===== config.mk =====
export PLATFORM = asap7
export DESIGN_NAME = pwm_ctrl
export DESIGN_NICKNAME = d
export VERILOG_FILES = /design/src/rtl/pwm_pkg.sv /design/src/rtl/pwm_period_tracker.sv /design/src/rtl/pwm_ctrl.sv
export SDC_FILE = /design/constraint.sdc
export NUM_CORES = 1
export LEC_CHECK = 0
export BUFFER_PORTS_ARGS = -buffer_cell BUFx2_ASAP7_75t_R
export CAP_MARGIN = 10
export CORE_AREA = 1 1 17.4 17.6
export CORNER = WC
export CTS_BUF_LIST = BUFx4_ASAP7_75t_R
export DETAILED_ROUTE_END_ITERATION = 7
export DIE_AREA = 0 0 18.4 18.6
export PLACE_DENSITY = 0.68
export SKIP_LAST_GASP = 1
export SYNTH_ARGS = -nofsm -noshare
export SYNTH_HDL_FRONTEND = slang
export SYNTH_SLANG_ARGS = --single-unit

===== constraint.sdc =====
# times in ps, capacitances in fF
create_clock -name i_clk -period 850 [get_ports i_clk]
set_input_delay 85 -clock i_clk [delete_from_list [all_inputs] [get_ports i_clk]]
set_output_delay 85 -clock i_clk [all_outputs]
set_load 1 [all_outputs]

===== src/rtl/pwm_pkg.sv =====
// pwm_pkg: shared FSM state encoding, register map and CTRL bit positions for pwm_ctrl.
package pwm_pkg;
  typedef enum logic [3:0] {
    IDLE      = 4'd0,
    S_CORE    = 4'd1,
    S_CNT     = 4'd2,
    S_OUT     = 4'd3,
    RUN       = 4'd4,
    STOP_WAIT = 4'd5,
    D_OUT     = 4'd6,
    D_CNT     = 4'd7,
    D_CORE    = 4'd8
  } state_t;
  localparam logic [1:0] A_CTRL   = 2'd0;
  localparam logic [1:0] A_PERIOD = 2'd1;
  localparam logic [1:0] A_DUTY   = 2'd2;
  localparam logic [1:0] A_STATUS = 2'd3;
  localparam int C_START = 0;
  localparam int C_STOP  = 1;
  localparam int C_SEL   = 2;
  localparam int C_OUT   = 3;
endpackage


===== src/rtl/pwm_period_tracker.sv =====
// pwm_period_tracker: mirrors the pwm_core counter (0..period-1) and flags the wrap cycle.
module pwm_period_tracker #(
  parameter int W = 16
) (
  input  logic         i_clk,
  input  logic         i_rst_n,
  input  logic         i_en,
  input  logic         i_clr,
  input  logic [W-1:0] i_period,
  output logic         o_tick
);
  localparam logic [W-1:0] ONE = W'(1);
  logic [W-1:0] r_cnt;
  // >= rather than == keeps the counter from running away if the period ever shrinks under it
  assign o_tick = i_en && (r_cnt >= i_period - ONE);
  always_ff @(posedge i_clk or negedge i_rst_n)
    if (!i_rst_n) r_cnt <= '0;
    else if (i_clr) r_cnt <= '0;
    else if (i_en) r_cnt <= o_tick ? '0 : r_cnt + ONE;
endmodule


===== src/rtl/pwm_ctrl.sv =====
// pwm_ctrl: bus-mapped shadow PERIOD/DUTY with boundary commits and pwm_core enable sequencing.
// Optional soft-start duty ramp is enabled by defining PWM_CTRL_RAMP_EN.
module pwm_ctrl
  import pwm_pkg::*;
#(
  parameter int W         = 16,
  parameter int RAMP_STEP = 1
) (
  input  logic         i_clk,
  input  logic         i_rst_n,
  input  logic         i_wr_en,
  input  logic         i_rd_en,
  input  logic [1:0]   i_addr,
  input  logic [W-1:0] i_wdata,
  output logic [W-1:0] o_rdata,
  output logic [W-1:0] o_period_reg,
  output logic [W-1:0] o_duty_reg,
  output logic         o_duty_sel,
  output logic         o_pwm_core_EN,
  output logic         o_main_counter_EN,
  output logic         o_pwm_EN,
  output logic         o_period_tick,
  output logic         o_busy,
  output logic         o_err
);
`ifdef PWM_CTRL_RAMP_EN
  localparam bit RAMP = 1'b1;
`else
  localparam bit RAMP = 1'b0;
`endif
  state_t       r_state, w_nxt;
  logic [W-1:0] r_sh_period, r_sh_duty, r_period, r_target, r_ramp, r_rdata;
  logic         r_sh_sel, r_out_en, r_duty_sel, r_pending, r_err, r_ramping;
  logic         w_wr_ctrl, w_wr_per, w_wr_duty, w_wr_stat, w_start, w_stop;
  logic         w_per_bad, w_sel_chg, w_commit, w_clamp, w_run_entry;
  logic [W:0]   w_ramp_sum;
  logic [W-1:0] w_ramp_nxt, w_rd;
  assign w_wr_ctrl   = i_wr_en && i_addr == A_CTRL;
  assign w_wr_per    = i_wr_en && i_addr == A_PERIOD;
  assign w_wr_duty   = i_wr_en && i_addr == A_DUTY;
  assign w_wr_stat   = i_wr_en && i_addr == A_STATUS;
  assign w_start     = w_wr_ctrl && i_wdata[C_START];
  assign w_stop      = w_wr_ctrl && i_wdata[C_STOP];
  assign w_per_bad   = w_wr_per && i_wdata == '0;
  assign w_sel_chg   = w_wr_ctrl && i_wdata[C_SEL] != r_sh_sel;
  assign w_commit    = r_pending && (r_state == IDLE || o_period_tick);
  assign w_clamp     = r_sh_duty > r_sh_period;
  assign w_run_entry = r_state == S_OUT && w_nxt == RUN;
  assign w_ramp_sum  = {1'b0, r_ramp} + (W+1)'(RAMP_STEP);
  assign w_ramp_nxt  = w_ramp_sum > {1'b0, r_target} ? r_target : w_ramp_sum[W-1:0];
  assign w_rd = i_addr == A_STATUS ? W'({r_ramping, 1'b0, r_err, r_pending, r_state}) :
                i_addr == A_DUTY   ? r_sh_duty :
                i_addr == A_PERIOD ? r_sh_period : W'({r_out_en, r_sh_sel, 2'b00});
  always_ff @(posedge i_clk or negedge i_rst_n)
    if (!i_rst_n) r_state <= IDLE;
    else r_state <= w_nxt;
  // stop aborts a partial power-up through the mirror-image power-down state
  always_comb begin
    w_nxt = r_state;
    case (r_state)
      IDLE:      w_nxt = w_start && !w_stop ? S_CORE : IDLE;
      S_CORE:    w_nxt = w_stop ? D_CORE : S_CNT;
      S_CNT:     w_nxt = w_stop ? D_CNT : S_OUT;
      S_OUT:     w_nxt = w_stop ? D_OUT : RUN;
      RUN:       w_nxt = w_stop ? STOP_WAIT : RUN;
      STOP_WAIT: w_nxt = o_period_tick ? D_OUT : STOP_WAIT;
      D_OUT:     w_nxt = D_CNT;
      D_CNT:     w_nxt = D_CORE;
      default:   w_nxt = IDLE;
    endcase
  end
  assign o_pwm_core_EN     = r_state inside {S_CORE, S_CNT, S_OUT, RUN, STOP_WAIT, D_OUT, D_CNT};
  assign o_main_counter_EN = r_state inside {S_CNT, S_OUT, RUN, STOP_WAIT, D_OUT};
  assign o_pwm_EN          = r_out_en && r_state inside {S_OUT, RUN, STOP_WAIT};
  assign o_busy            = r_state != IDLE;
  assign o_err             = r_err;
  assign o_period_reg      = r_period;
  assign o_duty_sel        = r_duty_sel;
  assign o_duty_reg        = r_ramping ? r_ramp : r_target;
  assign o_rdata           = r_rdata;
  always_ff @(posedge i_clk or negedge i_rst_n)
    if (!i_rst_n) begin
      r_sh_period <= '0;
      r_sh_duty   <= '0;
      r_sh_sel    <= 1'b0;
      r_out_en    <= 1'b0;
      r_period    <= '0;
      r_target    <= '0;
      r_duty_sel  <= 1'b0;
      r_pending   <= 1'b0;
      r_err       <= 1'b0;
      r_ramp      <= '0;
      r_ramping   <= 1'b0;
      r_rdata     <= '0;
    end else begin
      if (w_wr_per && !w_per_bad) r_sh_period <= i_wdata;
      if (w_wr_duty) r_sh_duty <= i_wdata;
      if (w_wr_ctrl) begin
        r_sh_sel <= i_wdata[C_SEL];
        r_out_en <= i_wdata[C_OUT];
      end
      if (w_commit) begin
        r_period   <= r_sh_period;
        r_target   <= w_clamp ? r_sh_period : r_sh_duty;
        r_duty_sel <= r_sh_sel;
      end
      // a write in the commit cycle re-arms pending so it lands at the next boundary
      r_pending <= (r_pending && !w_commit) || (w_wr_per && !w_per_bad) || w_wr_duty || w_sel_chg;
      r_err     <= (r_err && !w_wr_stat) || w_per_bad || (w_commit && w_clamp);
      if (w_run_entry) begin
        r_ramp    <= '0;
        r_ramping <= RAMP;
      end else if (r_state == IDLE) r_ramping <= 1'b0;
      else if (r_ramping && o_period_tick) begin
        r_ramp    <= w_ramp_nxt;
        r_ramping <= w_ramp_nxt != r_target;
      end
      if (i_rd_en) r_rdata <= w_rd;
    end
  pwm_period_tracker #(.W(W)) u_trk (
    .i_clk   (i_clk),
    .i_rst_n (i_rst_n),
    .i_en    (o_main_counter_EN),
    .i_clr   (r_state == D_CNT),
    .i_period(r_period),
    .o_tick  (o_period_tick)
  );
endmodule

# ---- Yosys cells after proc, flatten, opt, wreduce, memory -nomap -nowiden
# Index checks and enable logic that the tools add are counted.
dict set report word_totals {
  ff_bits 122
  in_bits 22
  output_inout_bits 55
}
dict set report op_classes {
  addsub 3
  order_cmp 3
  eq_ne 14
  mux 22
  reduce_logical 39
}
# op count
set ops {}
lappend ops {{$mux W16} 12}
lappend ops {{$pmux W4 S8} 1}
lappend ops {{$eq A4 B3 Y1 const B} 5}
lappend ops {{$logic_and A1 B1 Y1} 18}
lappend ops {{$add A16 B1 Y17 const B} 1}
lappend ops {{$gt A17 B16 Y1} 1}
lappend ops {{$add A16 B1 Y16 const B} 1}
lappend ops {{$ge A16 B16 Y1} 1}
lappend ops {{$gt A16 B16 Y1} 1}
lappend ops {{$logic_not A16 Y1} 1}
lappend ops {{$ne A16 B16 Y1} 1}
lappend ops {{$sub A16 B1 Y16 const B} 1}
lappend ops {{$eq A4 B2 Y1 const B} 2}
lappend ops {{$reduce_bool A7 Y1} 1}
lappend ops {{$logic_or A1 B1 Y1} 6}
lappend ops {{$reduce_bool A3 Y1} 2}
lappend ops {{$mux W1} 5}
lappend ops {{$reduce_bool A5 Y1} 1}
lappend ops {{$eq A2 B2 Y1 const B} 2}
lappend ops {{$eq A4 B1 Y1 const B} 1}
lappend ops {{$logic_not A1 Y1} 4}
lappend ops {{$logic_not A4 Y1} 1}
lappend ops {{$mux W2} 2}
lappend ops {{$mux W4} 1}
lappend ops {{8 further kinds} 9}

# ---- Depth between registers and ports, before layout
dict set report logic_depth {
  ltp_word 11
  ltp_mapped 15
  depth_no_buf 10
}

# ---- By module
# A second synthesis with hierarchy kept.
dict set report hier_totals {
  hier_cells 1007
  hier_area_um2 130.958
}
# module n_inst cells_each area_each_um2 seq_area_each_um2
set by_module_without_submodules {}
lappend by_module_without_submodules {pwm_ctrl 1 768 102.031 40.182}
lappend by_module_without_submodules {pwm_period_tracker 1 239 28.927 6.065}

# ---- Worst setup path before layout
# Ideal clock, no wire load.
dict set report synth_path {
  kind {register -> register}
  from {register r_ramp[1]}
  to {register r_ramp[11]}
  setup_time_ps 33.3
  arrival_time_ps 686.4
  slack_ps 130.3
  path_stages_with_launch 14
  n_path_buf 3
  synth_period_minus_slack_ps 719.7
  path_cell_list {DFFASRHQNx1 OR5x1 BUFx3 OR3x1 OR2x2 XNOR2x1 MAJx2 AO21x1 AOI21x1 BUFx2 OA211x2 AO21x1 AO32x1 BUFx2}
}
dict set report synth_via {
  elab_chain_cells 6
}
# item line_no
set synth_rtl {}
lappend synth_rtl {{start, declared} pwm_ctrl.sv:32} ;# logic [W-1:0] r_sh_period, r_sh_duty, r_period, r_target, r_ramp, r_rdata;
lappend synth_rtl {{start signal, assigned} pwm_ctrl.sv:115} ;# r_ramp <= w_ramp_nxt;
lappend synth_rtl {{$add A16 B1 Y17 (*)} pwm_ctrl.sv:49} ;# assign w_ramp_sum = {1'b0, r_ramp} + (W+1)'(RAMP_STEP);
lappend synth_rtl {{$gt A17 B16 Y1} pwm_ctrl.sv:50} ;# assign w_ramp_nxt = w_ramp_sum > {1'b0, r_target} ? r_target : w_ramp_sum[W-1:0];
lappend synth_rtl {{$mux W16 (*)} pwm_ctrl.sv:50}
lappend synth_rtl {{$mux W16 (*)} pwm_ctrl.sv:114} ;# else if (r_ramping && o_period_tick) begin
lappend synth_rtl {{$mux W16 (*)} pwm_ctrl.sv:113} ;# end else if (r_state == IDLE) r_ramping <= 1'b0;
lappend synth_rtl {{$mux W16 (*)} pwm_ctrl.sv:110} ;# if (w_run_entry) begin
# Mark *: on every way between the ends. The rest lies on a longest branch, timed or not. The select of a mux whose other input is x is not followed.
# A chain may end at the register's enable or synchronous reset.

# ---- Final worst setup path
dict set report layout_path {
  from {register r_period[6] (netlist: o_period_reg[6])}
  to {output o_period_tick}
}
dict set report layout_via {
  elab_chain_cells 3
}
# item line_no
set layout_rtl {}
lappend layout_rtl {{start, declared} pwm_ctrl.sv:32}
lappend layout_rtl {{start signal, assigned} pwm_ctrl.sv:103} ;# r_period <= r_sh_period;
lappend layout_rtl {{$sub A16 B1 Y16} pwm_period_tracker.sv:15} ;# assign o_tick = i_en && (r_cnt >= i_period - ONE);
lappend layout_rtl {{$ge A16 B16 Y1} pwm_period_tracker.sv:15}
lappend layout_rtl {{$logic_and A1 B1 Y1} pwm_period_tracker.sv:15}
lappend layout_rtl {{end, declared} pwm_ctrl.sv:22} ;# output logic o_period_tick,
# Every way passes these cells.

==> run_results.csv <==
group,metric,value,unit
run_status,status,"completed",
timing,setup_violations,0,
setup_path,worstSetupEndpointType,"output pin",
power,powerDensity,3940,nW/µm²
die,die-area,342.2,µm²
run,max_cap_violations,0,
finish,area_growth,11.95,%
setup_path,path_buf_inv,2,
setup_path,path_common_cell,"AND4x1",
routing,drt_iter0_markers,304,
routing,wl,3.019,mm
routing,wire_per_inst,2.258,µm
synth,synth_top_area_share,35.01,%
setup_path,critPathLaunch,"o_period_reg[6]",
synth,synthFlopType,"DFFASRHQNx1",
timing,worst_slew_pin_slew,232.2,ps
routing,drc,0,
placed_design,gp_congestion,0.6011,
power,ir_drop,1495,µV
clocking,insertion_delay,118,ps
setup_path,critPathMaxStageDelay,112,ps
finish,diodes,0,
clocking,h-tree-depth,4,
setup_path,startpoint_type,"flop",
routing,vias,10282,
synth,synth_common_cells,"INVx1 (134), DFFASRHQNx1 (122), OA21x2 (97)",
synth,synth.most_common_cell,"INVx1",
die,core-area,269.5,µm²
timing,tns,0,ps
finish,nNetsFinal,1224,
timing,fin_crit_sh,97.74,%
timing,max-slew-margin-rel,27.44,%
die,die_x,18.40,µm
die,rows,61,
setup_path,arrival,746,ps
synth,synth_seq_cells,122,
setup_path,cpLargestDelayFamily,"simple AND/OR/NAND/NOR gates",
power,p_leak,1.448,µW
setup_path,crit_type,"reg -> out",
setup_path,slowest_stage,"DFFASRHQNx1",
global_routing,grt_pass1_vias,8750,
timing,slew_viol_final,0,
synth,syn_inst,1018,
clocking,cts-root-buf,"BUFx4",
clocking,tritoncts,"done",
timing,fmax,1.204,GHz
synth,netlist_area,132.1,µm²
finish,drive_gt1_share,34.24,%
placed_design,dpl_cell_area,142.2,µm²
global_routing,track_usage,10.48,%
routing,dr.pass1.iters,4,
setup_path,reg2reg_from,"r_ramp[2]",
clocking,clk_pin_slew,38,ps
die,top_level_ports,77,
timing,skew,12.84,ps
synth,yosys_warnings,1,
synth,yosysUniqueCellTypes,41,
setup_path,path_max_fanout,10,
synth,ys_top_cells_by_area,"DFFASRHQNx1 (35%), OA21x2 (7.5%), NAND2x1 (5.6%), AO21x1 (4.9%), INVx1 (4.4%)",
finish,seq_area,46.25,µm²
clocking,clockBufferDepth,2,
global_routing,grt_max_degree,75,
setup_path,critPathRequiredTime,765,ps
routing,ant_nets,0,
timing,hold_viol,0,
finish,final_area,147.9,µm²
die,initial_utilization,49.02,%
routing,vias_per_cell,7.690,
placed_design,dpl.hpwl,2.225,mm
min_path,min_path_type,"in -> async",
synth,synth_top_area_cell,"DFFASRHQNx1",
synth,synth_seq_area_share,35.01,%
timing,rsz0062_at_grt,"false",
synth,syn_avg_cell_area,0.1298,µm²
finish,nFillCells,1473,
global_routing,grt_first_pass_wirelength,4.618,mm
placed_design,io_buffers,76,
clocking,clock_sinks,122,
finish,stdcell_count,1337,
global_routing,grt-ovfl-total,0,
clocking,numCtsBuffers,17,
setup_path,crit_chain,"AND4x1, AND4x1, AND3x1, OR4x1, OR2x2, AO221x1, AND4x1, AO21x2, INVx2, BUFx2",
synth,async_reset_ff_share,100.0,%
placed_design,dp.cells,1279,
finish,multi_input_area,73.76,µm²
die,die_h,18.60,µm
timing,period_needed,830.8,ps
## cells in the final DEF (no fill, tap or decap), types with 25 or more instances in the layout
cell | Yosys | final
OA211x2 | 38 | 38
AO21x1 | 74 | 73
OR3x1 | 51 | 51
DFFASRHQNx1 | 122 | 122
BUFx2 | 71 | 120
AO221x1 | 25 | 25
OR2x2 | 40 | 40
TIEHIx1 | 1 | 122
NAND2x1 | 84 | 84
AND3x1 | 36 | 36
INVx1 | 134 | 133
OA21x2 | 97 | 97
NOR2x1 | 35 | 35
## through the flow
step	hold slack [ps]	worst slack, ps	utilization (%)	total power [µW]
6_report	9.637	19.20	54.88	582.7
2_1_floorplan	56.75	130.3	-	425.4
4_1_cts	0.01313	1.621	54.44	580.4
5_1_grt	0.9842	0.5760	54.88	604.5
3_5_place_dp	85.00	34.31	52.75	483.6
3_3_place_gp	83.52	41.08	52.75	482.3
## area by class of cell
cell class,count,share of cell area (%)
inverters,134,3.973
clock buffers,17,1.173
flip-flops and latches,122,31.27
multi-input cells,680,49.88
repair buffers,125,6.290
tie cells,122,3.608
well taps,122,2.406
clock inverters,15,1.400
## per-layer routing
layer  routed length [µm]  part of all wire [%]  vias up  GRT usage, %
M7                      0                     0        -             0
M1                      -                     -     3802             -
M2                   1167                    39     5800         25.28
M5                     58                   1.9        0         2.000
M3                   1522                    50      625         21.41
M4                    269                   8.9       55         2.517
M6                      0                     0        0             0
## cells by family after synthesis
kind of cell	Yosys count	synth area share (%)
AO/OA/AOI/OAI	339	30.46
other	1	0.03311
adder cells (fa/ha/maj)	7	0.6954
AND/OR/NAND/NOR	305	21.08
buffers and inverters	215	9.150
flip-flops	122	35.01
XOR/XNOR	29	3.565
## power by group
| part | internal [µW] | switching, µW |
|---|---|---|
| Clock | 36.4 | 61.6 |
| Combinational | 146 | 141 |
| Sequential | 154 | 42.5 |
| Total | 336 | 245 |
## repair_timing
| action | 4_1_cts | 5_1_grt |
|---|---|---|
| resized for setup | 2 | 0 |
| hold endpoints to repair | 61 | 13 |
| setup buffers | 0 | 9 |
| setup endpoints to repair | 1 | 1 |
| pin swaps | 0 | 1 |
| hold buffers | 10 | 7 |
## path summary, 6_finish.rpt
check | cells past startpoint | end | slack [ps]
max in group asynchronous | 3 | r_sh_period[11] | 621
min in group i_clk | 2 | r_sh_duty[1] | 10
worst min-delay path | 2 | r_ramp[6] | 10
worst min register to register | 1 | o_rdata[9] | 83
worst max register to register | 10 | r_ramp[12] | 54
worst max-delay path | 10 | o_period_tick | 19
Power figures use the tool's default switching activity.
